===== src/rtl/riscv_v_twos_comp_sel_block.sv =====
// Per-element two's complement for packed vector data, with selectable element width.
// Each block lane negates its slice. The carry is chained from lane to lane and restarts at every element boundary.

module riscv_v_twos_comp_sel_lane #(
    parameter int BLOCK_WIDTH = 8
) (
    input  logic [BLOCK_WIDTH-1:0] blk,
    input  logic                   neg,
    input  logic                   cin,
    output logic [BLOCK_WIDTH-1:0] res,
    output logic                   cout
);
    // ~x + cin carries out only when x is zero and a carry arrives.
    assign res  = neg ? (~blk + BLOCK_WIDTH'(cin)) : blk;
    assign cout = neg & cin & (blk == '0);
endmodule

module riscv_v_twos_comp_sel_block #(
    parameter int DATA_WIDTH  = 128,
    parameter int BLOCK_WIDTH = 8,
    parameter int NUM_OSIZES  = 4
) (
    input  logic                             clk,
    input  logic                             rst,
    input  logic [DATA_WIDTH-1:0]            in,
    input  logic [DATA_WIDTH/BLOCK_WIDTH-1:0] complement,
    input  logic [NUM_OSIZES-1:0]            osize_vector,
    input  logic                             merge,
    output logic [DATA_WIDTH-1:0]            out
);
    localparam int NUM_BLOCKS = DATA_WIDTH / BLOCK_WIDTH;

`ifndef SYNTHESIS
    if (DATA_WIDTH % (BLOCK_WIDTH << (NUM_OSIZES - 1)) != 0) begin : g_bad_cfg
        $fatal(1, "DATA_WIDTH must be a multiple of the largest element width");
    end
`endif

    // Bit k is set when block b is the first block of an element of size 2^k blocks.
    function automatic logic [NUM_OSIZES-1:0] align_mask(input int b);
        for (int k = 0; k < NUM_OSIZES; k++)
            align_mask[k] = ((b % (1 << k)) == 0);
    endfunction

    logic [NUM_OSIZES-1:0]                   sel;
    logic [NUM_BLOCKS-1:0][BLOCK_WIDTH-1:0]  nxt;

    // Isolate the lowest set bit, so that a non-one-hot select resolves deterministically.
    assign sel = osize_vector & (~osize_vector + NUM_OSIZES'(1));

    for (genvar b = 0; b < NUM_BLOCKS; b++) begin : gen_blk
        localparam logic [NUM_OSIZES-1:0] ALIGN = align_mask(b);
        logic start, neg, cin, cout;

        if (b == 0) begin : g_first
            assign start = merge | (|(sel & ALIGN));
            assign neg   = start & complement[0];
            assign cin   = start;
        end else begin : g_rest
            // Inside an element, a block inherits the negate request from the element's lowest block.
            assign start = ~merge & (|(sel & ALIGN));
            assign neg   = start ? complement[b] : gen_blk[b-1].neg;
            assign cin   = start | gen_blk[b-1].cout;
        end

        riscv_v_twos_comp_sel_lane #(
            .BLOCK_WIDTH (BLOCK_WIDTH)
        ) u_lane (
            .blk  (in[b*BLOCK_WIDTH +: BLOCK_WIDTH]),
            .neg  (neg),
            .cin  (cin),
            .res  (nxt[b]),
            .cout (cout)
        );
    end

    logic unused_last_cout;
    assign unused_last_cout = gen_blk[NUM_BLOCKS-1].cout;

    always_ff @(posedge clk) begin
        if (rst) out <= '0;
        else     out <= nxt;
    end
endmodule


===== config.mk =====
export PLATFORM = asap7
export DESIGN_NAME = riscv_v_twos_comp_sel_block
export DESIGN_NICKNAME = d
export VERILOG_FILES = /design/src/rtl/riscv_v_twos_comp_sel_block.sv
export SDC_FILE = /design/constraint.sdc
export NUM_CORES = 1
export LEC_CHECK = 0
export BUFFER_PORTS_ARGS = -buffer_cell BUFx2_ASAP7_75t_R
export CAP_MARGIN = 30
export CORE_MARGIN = 1
export CORE_UTILIZATION = 30
export CORNER = BC
export CTS_CLUSTER_DIAMETER = 30
export CTS_CLUSTER_SIZE = 16
export DETAILED_ROUTE_END_ITERATION = 10
export GPL_TIMING_DRIVEN = 0
export PLACE_DENSITY = 0.58
export SETUP_SLACK_MARGIN = 15.0
export SYNTH_ARGS = -nofsm -noshare
export SYNTH_HDL_FRONTEND = slang
export SYNTH_SLANG_ARGS = --single-unit

===== constraint.sdc =====
# times in ps, capacitances in fF
create_clock -name clk -period 380 [get_ports clk]
set_input_delay 57 -clock clk [delete_from_list [all_inputs] [get_ports clk]]
set_output_delay 57 -clock clk [all_outputs]
set_load 0.5 [all_outputs]

==> results of run 1 <==
## worst min-delay path by stage
stage          cells after the start  slack [ps]        to  startpoint
2_1_floorplan                      1          53   out[19]         rst
3_3_place_gp                       2          70   out[19]         rst
3_5_place_dp                       2          71   out[19]         rst
4_1_cts                            2        0.07   out[19]         rst
5_1_grt                            3           6   out[68]      in[68]
6_report                           3          11  out[100]     in[100]
## placed cells by master, fill, tap and decap left out, drive strengths merged
cell	n
INV	144
DFFHQN	128
OAI22	2
AO211	2
OA211	2
OR3	53
AO22	2
NOR2	31
AND2	116
AO32	4
OR4	16
XOR2	76
OA31	4
OA22	2
OAI21	9
AO31	1
NAND3	2
OR2	25
NAND2	28
OR5	9
BUF	329
XNOR2	46
AND3	12
AOI21	10
AO21	49
OA21	72
## worst max-delay path, cell delays in order
cell	delay [ps]
BUFx2	15
OR4x1	37
OA22x2	26
OR5x1	39
OA31x2	29
OA21x2	23
OR3x1	25
AO21x2	25
AO21x2	27
AO32x1	24
BUFx3	18
AO21x1	18
XOR2x2	24
AND2x4	13
## final cells by class
class                           count  area share, %
Tap cell                          140           2.93
Inverter                          141           4.43
Timing Repair Buffer              276           14.4
Sequential cell                   128           26.7
Buffer                             26           1.58
Clock buffer                       27           4.52
Multi-Input combinational cell    573           45.2
Clock inverter                      3          0.157
## report_power, final
group          leakage (nW)  switching [mW]  internal (mW)
clock                  6.32           0.219          0.480
sequential             20.4          0.0164          0.587
combinational          67.2           0.192          0.311
## cells by family after synthesis
kind of cell              after synthesis  share of synthesized area [%]
and+or+nand+nor                       292                           24.4
buffers and inverters                 167                           7.60
DFF                                   128                           34.4
AOI/OAI and AO/OA                     159                           15.6
xor gates and xnor gates              122                           18.0
## stage by stage
step | std cells | util, % | instance area (um2) | setup slack [ps]
floorplan | 868 | - | 109 | -1.06
global placement | 1283 | 37.1 | 133 | -46.2
detailed placement | 1283 | 37.1 | 133 | -45.2
CTS | 1313 | 38.9 | 139 | 25.5
global route | 1314 | 39.0 | 140 | 17.2
finish | 1314 | 39.0 | 140 | 24.0
## synth_stat cells (2+ instances only)
cell      number
BUFx6f         2
OR5x1          9
AO22x1         2
OR3x1         52
AO21x2         2
INVx1        140
OAI22x1        2
OR4x1         16
XNOR2x2       46
NAND2x1       28
AO32x1         4
AND3x1        12
OAI21x1        9
OA31x2         4
AO211x2        2
BUFx3          2
XOR2x2        76
AOI21x1       10
NOR2x1        30
NAND3x1        2
AND2x2       112
BUFx2         22
OA21x2        72
OA211x2        2
OA22x2         2
AND2x4         4
AO21x1        47
DFFHQNx1     128
OR2x2         25
## per-layer routing
layer / GRT usage, % / vias up / wire length (um)
M1: - / 3344 / -
M2: 15.8 / 3995 / 1050
M3: 13.4 / 471 / 1150
M4: 4.42 / 177 / 339
M5: 4.37 / 2 / 233
M6: 0 / 0 / 0
M7: 0 / - / 0
## what timing repair did
item | CTS | global route
setup buffers | 0 | 0
hold endpoints to repair | 0 | 1
endpoints found under the setup margin | 0 | 1
hold buffers | 0 | 1
==> out/metrics.yaml, run 1 <==
clock_tree:
  clockRootBuffer: "BUFx4"
  cts_buffers: 17
  tritoncts: "done"
  cts_sinks: 128
  cts_buffer_depth: 2
  ctsResizeCount: 0
  htreeDepth: 4
  clk_pin_slew_ps: 11
layout:
  multi_input_area_um2: 63.1
  largest_register_ffs: 128
  drive_gt1_share_pct: 58.5
  top_regs: "out (128)"
  final_nets: 1314
  area_growth_pct: 28.5
  largest-register: "out"
  antennaDiodeCount: 0
  nFillCells: 1793
  seq_area_um2: 37.3
yosys:
  ys_seq_area_share_pct: 34.4
  synth-seq-cells: 128
  yosys.area.top_type_share_pct: 34.4
  synth_cell_type_count: 33
  synth_ff_type: "DFFHQNx1"
  synth_largest_area_cell: "DFFHQNx1"
  postSynth.asyncResetShare_pct: 0
  synth_cells: 868
  syn-cell-area_um2: 109
  synth_warnings: 1
  syn-num-nets: 1019
  avgSynthCellArea_um2: 0.125
  ys_top_cells_by_area: "DFFHQNx1 34%, XOR2x2 11%, AND2x2 9.0%"
floorplan:
  die_y_um: 21.0
  fp.coreArea_um2: 358
  ios: 279
  rows: 70
  dieArea_um2: 442
  die_w_um: 21.0
  initial_core_util_pct: 30.3
sta:
  relSlewSlack_pct: 82.0
  setup_viol: 0
  worstMarginPinSlew_ps: 57.5
  finalCritPeriodShare_pct: 93.7
  maxSlewViolCount: 0
  finalHoldViolations: 0
  min_period_ps: 356
  grt_setup_unrepaired: "no"
  setup-tns-final_ps: 0
  fmax_mhz: 2810
  hold_ws_ps: 11.2
job:
  cap_violations: 0
setup_path:
  crit_type: "in -> reg"
  endpoint_kind: "flop"
  endpoint: "out[101]"
  startpoint: "in[0]"
  worstPathRequired_ps: 432
  arrival_ps: 408
  critical_path_peak_fanout: 7
  worst_setup_path_start_kind: "primary input"
placement:
  gp_congestion: 0.551
  io_buffers: 275
  dpl.hpwl_mm: 2.34
routing:
  vias: 7989
  drt-total-wl_mm: 2.77
  via_per_inst: 6.08
  drt_iter0_drc: 126
  final_antenna_net_count: 0
  drcViolationCount: 0
  drt-pass1-iter-count: 4
  wl_per_cell_um: 2.11
global_routing:
  grt_overflow: 0
  grt_pass1_vias: 7812
  grt_first_pass_wirelength_mm: 4.08
  grt_max_degree: 17
  grt_usage_pct: 7.65
status:
  outcome: "finished clean"
power_and_ir_drop:
  irDropWorstVdd_v: 0.00411
  power_leakage_nw: 93.9
  power_density_nw_per_um2: 12900
  power_mw: 1.81
min_path:
  hold_class: "in -> reg"
No activity file was read; power rests on OpenSTA's default activity.
==> inputs of run 2 (changes only) <==
Settings changed: GPL_TIMING_DRIVEN 0 to not set.
==> run 2 against run 1 <==
Compared with the run above: combinational power is 3% higher; setup slack better by 42 ps; flip-flop and latch count stayed put.
==> out/metrics.yaml, run 2 (synthesis gave the netlist of run 1 again) <==
status:
  outcome: "finished clean"  # unchanged
sta:
  worstMarginPinSlew_ps: 162  # was 57.5 ps
  finalHoldViolations: 0  # unchanged
  min_period_ps: 314  # was 356 ps
  hold_ws_ps: 10.8  # was 11.2 ps
  finalCritPeriodShare_pct: 82.5  # was 93.7%
  fmax_mhz: 3190  # was 2810 MHz
  maxSlewViolCount: 0  # unchanged
  relSlewSlack_pct: 49.4  # was 82.0%
  setup_viol: 0  # unchanged
  grt_setup_unrepaired: "no"  # unchanged
power_and_ir_drop:
  power_frac_comb_pct: 29.6  # was 27.9%
  power_density_nw_per_um2: 12300  # was 12900 nW/um2
  pwr-share-seq_pct: 34.3  # was 33.4%
  irDropWorstVdd_v: 0.00385  # was 0.00411 V
  power_leakage_nw: 97.6  # was 93.9 nW
  intPower_mw: 1.31  # was 1.38 mW
  clkPwrFrac_pct: 36.1  # was 38.7%
  switchingPower_mw: 0.446  # was 0.427 mW
  p_sw_share_pct: 25.4  # was 23.7%
routing:
  m3_length_mm: 1.15  # unchanged
  dr_wl_m4_um: 320  # was 339 um
  vias: 8248  # was 7989
  drcViolationCount: 0  # unchanged
  final_antenna_net_count: 0  # unchanged
  drt-pass1-iter-count: 4  # unchanged
  drt_iter0_drc: 111  # was 126
  drt-total-wl_mm: 2.72  # was 2.77 mm
  wl_per_cell_um: 2.01  # was 2.11 um
  drt-m2-wl_mm: 1.06  # was 1.05 mm
  via_per_inst: 6.09  # was 6.08
placement:
  dp.cells: 1323  # was 1283
  gp_congestion: 0.566  # was 0.551
  dpl.hpwl_mm: 2.26  # was 2.34 mm
  io_buffers: 278  # was 275
layout:
  drive_gt1_share_pct: 60.0  # was 58.5%
  largest_register_ffs: 128  # unchanged
  antennaDiodeCount: 0  # unchanged
  final_common_cell: "BUFx2"  # unchanged
  top_regs: "out (128)"  # unchanged
  area_growth_pct: 31.4  # was 28.5%
  largest-register: "out"  # unchanged
  final_cell_mix: "279 x BUFx2, 139 x INVx1, 128 x DFFHQNx1"  # was 297 x BUFx2, 140 x INVx1, 128 x DFFHQNx1
  final_nets: 1353  # was 1314
  finalNonFillerCells: 1355  # was 1314
setup_path:
  critical_path_peak_fanout: 6  # was 7
  cp_cell_sequence: "BUFx2 > OR3x1 > OR5x1 > OA31x2 > OA31x2 > OR4x1 > OR3x1 > AO21x2 > AND2x2 > OR4x1 > OA21x2 > XOR2x2 > AND2x2"  # was BUFx2 > OR4x1 > OA22x2 > OR5x1 > OA31x2 > OA21x2 > OR3x1 > AO21x2 > AO21x2 > AO32x1 > BUFx3 > AO21x1 > XOR2x2 > AND2x4
  crit_family: "simple AND/OR/NAND/NOR gates"  # was compound AO/OA/AOI/OAI gates
  crit_slowest_cell: "OR5x1"  # unchanged
  slowest_delay_ps: 41  # was 39 ps
  path_buf_inv: 1  # was 2
  endpoint_kind: "flop"  # unchanged
  crit_type: "in -> reg"  # unchanged
  arrival_ps: 365  # was 408 ps
  worst_setup_path_start_kind: "primary input"  # unchanged
  worstPathRequired_ps: 431  # was 432 ps
clock_tree:
  ctsResizeCount: 0  # unchanged
  postCtsHoldBufs: 0  # unchanged
  tritoncts: "done"  # unchanged
  cts_buffer_depth: 2  # unchanged
  cts_buffers: 17  # unchanged
  cts_sinks: 128  # unchanged
  htreeDepth: 4  # unchanged
  clockRootBuffer: "BUFx4"  # unchanged
  postCtsSetupBuffers: 0  # unchanged
  clk_pin_slew_ps: 13  # was 11 ps
global_routing:
  grt.busiest_layer: "M2"  # unchanged
  m4_usage_pct: 4.30  # was 4.42%
  m2_usage_pct: 15.9  # was 15.8%
  grt_max_degree: 108  # was 17
  grt_overflow: 0  # unchanged
  grt_pass1_vias: 7900  # was 7812
  m3_usage_pct: 13.4  # about the same
  grt_usage_pct: 7.51  # was 7.65%
  grt_first_pass_wirelength_mm: 4.07  # was 4.08 mm
floorplan:
  die_w_um: 21.0  # unchanged
  fp.coreArea_um2: 358  # unchanged
  ios: 279  # unchanged
  rows: 70  # unchanged
  dieArea_um2: 442  # unchanged
  initial_core_util_pct: 30.3  # unchanged
  die_y_um: 21.0  # unchanged
job:
  cap_violations: 0  # unchanged
min_path:
  hold_class: "in -> reg"  # unchanged
[run 2: cell count changes in the layout (fill, tap and decap cells not counted), moves of 2 or more]
cell,before,now
BUFx12,7,1
BUFx2,297,279
BUFx3,3,58
BUFx4f,0,2
BUFx6f,1,5
INVx5,0,3
[run 2: area by class of cell]
cell class	instances	area, um2
clock buffers	24	5.22
clock inverters	8	0.714
fillers	1812	216
inverters	141	6.20
multi-input cells	573	63.1
flip-flops and latches	128	37.3
well taps	140	4.08
repair buffers	341	26.1
[run 2: worst paths after layout]
path,start,cells past startpoint,to
setup / recovery,in[52],13,out[94]
hold / removal,in[100],3,out[100]
[run 2: power by group through the flow]
| stage | logic [mW] | registers (mW) | clock network, mW |
|---|---|---|---|
| after floorplan | 0.362 | 0.616 | 0 |
| after global placement | 0.523 | 0.617 | 0 |
| after detailed placement | 0.524 | 0.617 | 0 |
| after CTS | 0.525 | 0.604 | 0.647 |
| after global routing | 0.546 | 0.605 | 0.666 |
| final | 0.520 | 0.603 | 0.635 |
[run 2: metrics by stage]
step | worst slack (ps) | util, % | instance area [um2] | total power, mW | TNS (ps)
after detailed placement | 0.164 | 38.2 | 137 | 1.14 | 0
after CTS | 70.8 | 39.8 | 143 | 1.78 | 0
after global placement | 2.91 | 38.2 | 137 | 1.14 | 0
after floorplan | -1.06 | - | 109 | 0.978 | -4.03
final | 66.3 | 39.8 | 143 | 1.76 | 0
after global routing | 59.1 | 39.8 | 143 | 1.82 | 0
[run 2: metal layers]
metal | vias to the layer above | part of all wire, %
M7 | - | 0
M6 | 0 | 0
M5 | 2 | 7.1
M4 | 191 | 12
M3 | 475 | 42
M2 | 4156 | 39
M1 | 3424 | -
==> inputs of run 3 (changes only) <==
Clock period 380 ps to 285 ps, I/O delays scaled along.
==> run 3 against run 2 <==
Compared with the run above: the run now ends with setup timing unresolved; clock power is 23% higher; via count rose by 5.8%; first-iteration DRC count is 18% lower; combinational power increased by 48%; routed wire length up 4.9%; die area is the same; count of clock-buffer cells in the layout up 2; flip-flop and latch count is the same; critical endpoint is now out[101]; largest cell class unchanged; largest power group is now sequential cells.
==> out/metrics.yaml, run 3 (synthesis gave the netlist of run 1 again) <==
status:
  outcome: "finished, violations left"  # was finished clean
  violations: "setup timing"
clock_tree:
  clk_pin_slew_ps: 12  # was 13 ps
  tritoncts: "done"  # unchanged
  htreeDepth: 4  # unchanged
  cts_buffer_depth: 2  # unchanged
  cts_sinks: 128  # unchanged
  clockRootBuffer: "BUFx4"  # unchanged
  cts_buffers: 17  # unchanged
placement:
  dpl_cell_area_um2: 148  # was 137 um2
  dpl.hpwl_mm: 2.43  # was 2.26 mm
  gp_congestion: 0.558  # was 0.566
  io_buffers: 278  # unchanged
global_routing:
  grt_usage_pct: 7.88  # was 7.51%
  grt_max_degree: 65  # was 108
  grt_first_pass_wirelength_mm: 4.30  # was 4.07 mm
  grt_overflow: 0  # unchanged
  grt_pass1_vias: 8517  # was 7900
setup_path:
  critical_path_peak_fanout: 5  # was 6
  cpMostUsedCell: "AO21x2"
  crit_slowest_cell: "AO32x1"  # was OR5x1
  worst_setup_path_start_kind: "primary input"  # unchanged
  worstPathRequired_ps: 335  # was 431 ps
  crit_type: "in -> reg"  # unchanged
  cp_cell_sequence: "BUFx6f > OR4x1 > OA22x2 > OR5x1 > OA31x2 > OA21x2 > OR3x1 > AO21x2 > AO21x2 > AO32x1 > AO21x1 > XOR2x2 > AND2x4"  # was BUFx2 > OR3x1 > OR5x1 > OA31x2 > OA31x2 > OR4x1 > OR3x1 > AO21x2 > AND2x2 > OR4x1 > OA21x2 > XOR2x2 > AND2x2
  path_buf_inv: 1  # unchanged
  crit_family: "compound AO/OA/AOI/OAI gates"  # was simple AND/OR/NAND/NOR gates
  endpoint_kind: "flop"  # unchanged
  arrival_ps: 340  # was 365 ps
  slowest_delay_ps: 32  # was 41 ps
job:
  cap_violations: 0  # unchanged
floorplan:
  ios: 279  # unchanged
  dieArea_um2: 442  # unchanged
  die_y_um: 21.0  # unchanged
  die_w_um: 21.0  # unchanged
  rows: 70  # unchanged
  initial_core_util_pct: 30.3  # unchanged
  fp.coreArea_um2: 358  # unchanged
sta:
  min_period_ps: 290
  maxSlewViolCount: 0  # unchanged
  grt_setup_unrepaired: "yes"  # was no
  finalHoldViolations: 0  # unchanged
  setup_viol: 15  # was 0
  worstMarginPinSlew_ps: 140  # was 162 ps
  setup_slack_ps: -5.07  # was 66.3 ps
  finalCritPeriodShare_pct: 102
  fmax_mhz: 3450
  relSlewSlack_pct: 56.4  # was 49.4%
  hold_ws_ps: 3.40  # was 10.8 ps
routing:
  drcViolationCount: 0  # unchanged
  drt-pass1-iter-count: 4  # unchanged
  vias: 8729  # was 8248
  drt-m2-wl_mm: 1.07  # was 1.06 mm
  drt_iter0_drc: 91  # was 111
  via_per_inst: 5.87  # was 6.09
  dr_wl_m4_um: 344  # was 320 um
  wl_per_cell_um: 1.92  # was 2.01 um
  drt-total-wl_mm: 2.86  # was 2.72 mm
  final_antenna_net_count: 0  # unchanged
  m3_length_mm: 1.25  # was 1.15 mm
layout:
  nFillCells: 1881  # was 1812
  final_area_um2: 155  # was 143 um2
  antennaDiodeCount: 0  # unchanged
  drive_gt1_share_pct: 64.6  # was 60.0%
  top_regs: "out (128)"  # unchanged
  final_cell_mix: "276 x BUFx2, 193 x BUFx3, 139 x INVx1"  # was 279 x BUFx2, 139 x INVx1, 128 x DFFHQNx1
  final_nets: 1490  # was 1353
  largest-register: "out"  # unchanged
  largest_register_ffs: 128  # unchanged
  area_growth_pct: 42.7  # was 31.4%
  final_common_cell: "BUFx2"  # unchanged
power_and_ir_drop:
  power_leakage_nw: 108  # was 97.6 nW
  power_density_nw_per_um2: 15200  # was 12300 nW/um2
  irDropWorstVdd_v: 0.00566  # was 0.00385 V
min_path:
  hold_class: "in -> reg"  # unchanged
run 3: changes by cell type in the layout (fill, tap and decap cells not counted), moves of 3 or more:
cell    delta
BUFx12     +3
BUFx4f     +4
BUFx2      -3
INVx5      -3
BUFx3    +135
AO21x2     +5
AO21x1     -5
run 3: per-layer routing:
layer	track usage [%]	vias to the layer above	share of wire (%)
M4	4.21	145	12
M1	-	3694	-
M3	15.0	457	44
M2	16.1	4431	37
M5	3.49	2	6.8
M6	0	0	0
M7	0	-	0
run 3: worst paths after layout:
kind | to | depth (start not counted) | start
worst max-delay path | out[101] | 13 | in[2]
worst min-delay path | out[72] | 3 | in[72]
run 3: area by class of cell:
class,instances,area [um2],area share [%]
flip-flops and latches,128,37.3,24.1
clock buffers,26,5.16,3.33
clock inverters,2,0.146,0.0940
repair buffers,478,38.7,25.0
inverters,141,6.20,4.00
well taps,140,4.08,2.63
multi-input cells,573,63.4,40.9
run 3: stage by stage:
stage	instances	power (mW)	TNS, ps	setup WS [ps]	utilization, %
final	1488	2.35	-30.5	-5.07	43.3
after global routing	1488	2.43	-74.9	-7.50	43.3
after CTS	1486	2.38	0	0.171	43.2
after detailed placement	1446	1.59	-5520	-82.1	41.3
after global placement	1446	1.58	-5381	-79.7	41.3
after floorplan	868	1.30	-4264	-81.1	-
run 3: repair_timing:
item | CTS | global route
hold buffers | 4 | 1
pin swaps | 44 | 23
gates resized for setup | 25 | 0
setup buffers | 8 | 1
hold endpoints to repair | 4 | 1
setup endpoints to repair | 56 | 57
run 3: report_power, final:
| group | internal [mW] | total, mW | leakage, nW | switching (mW) |
|---|---|---|---|---|
| Clock | 0.505 | 0.781 | 4.98 | 0.277 |
| Sequential | 0.783 | 0.805 | 20.4 | 0.0221 |
| Combinational | 0.493 | 0.768 | 82.6 | 0.275 |
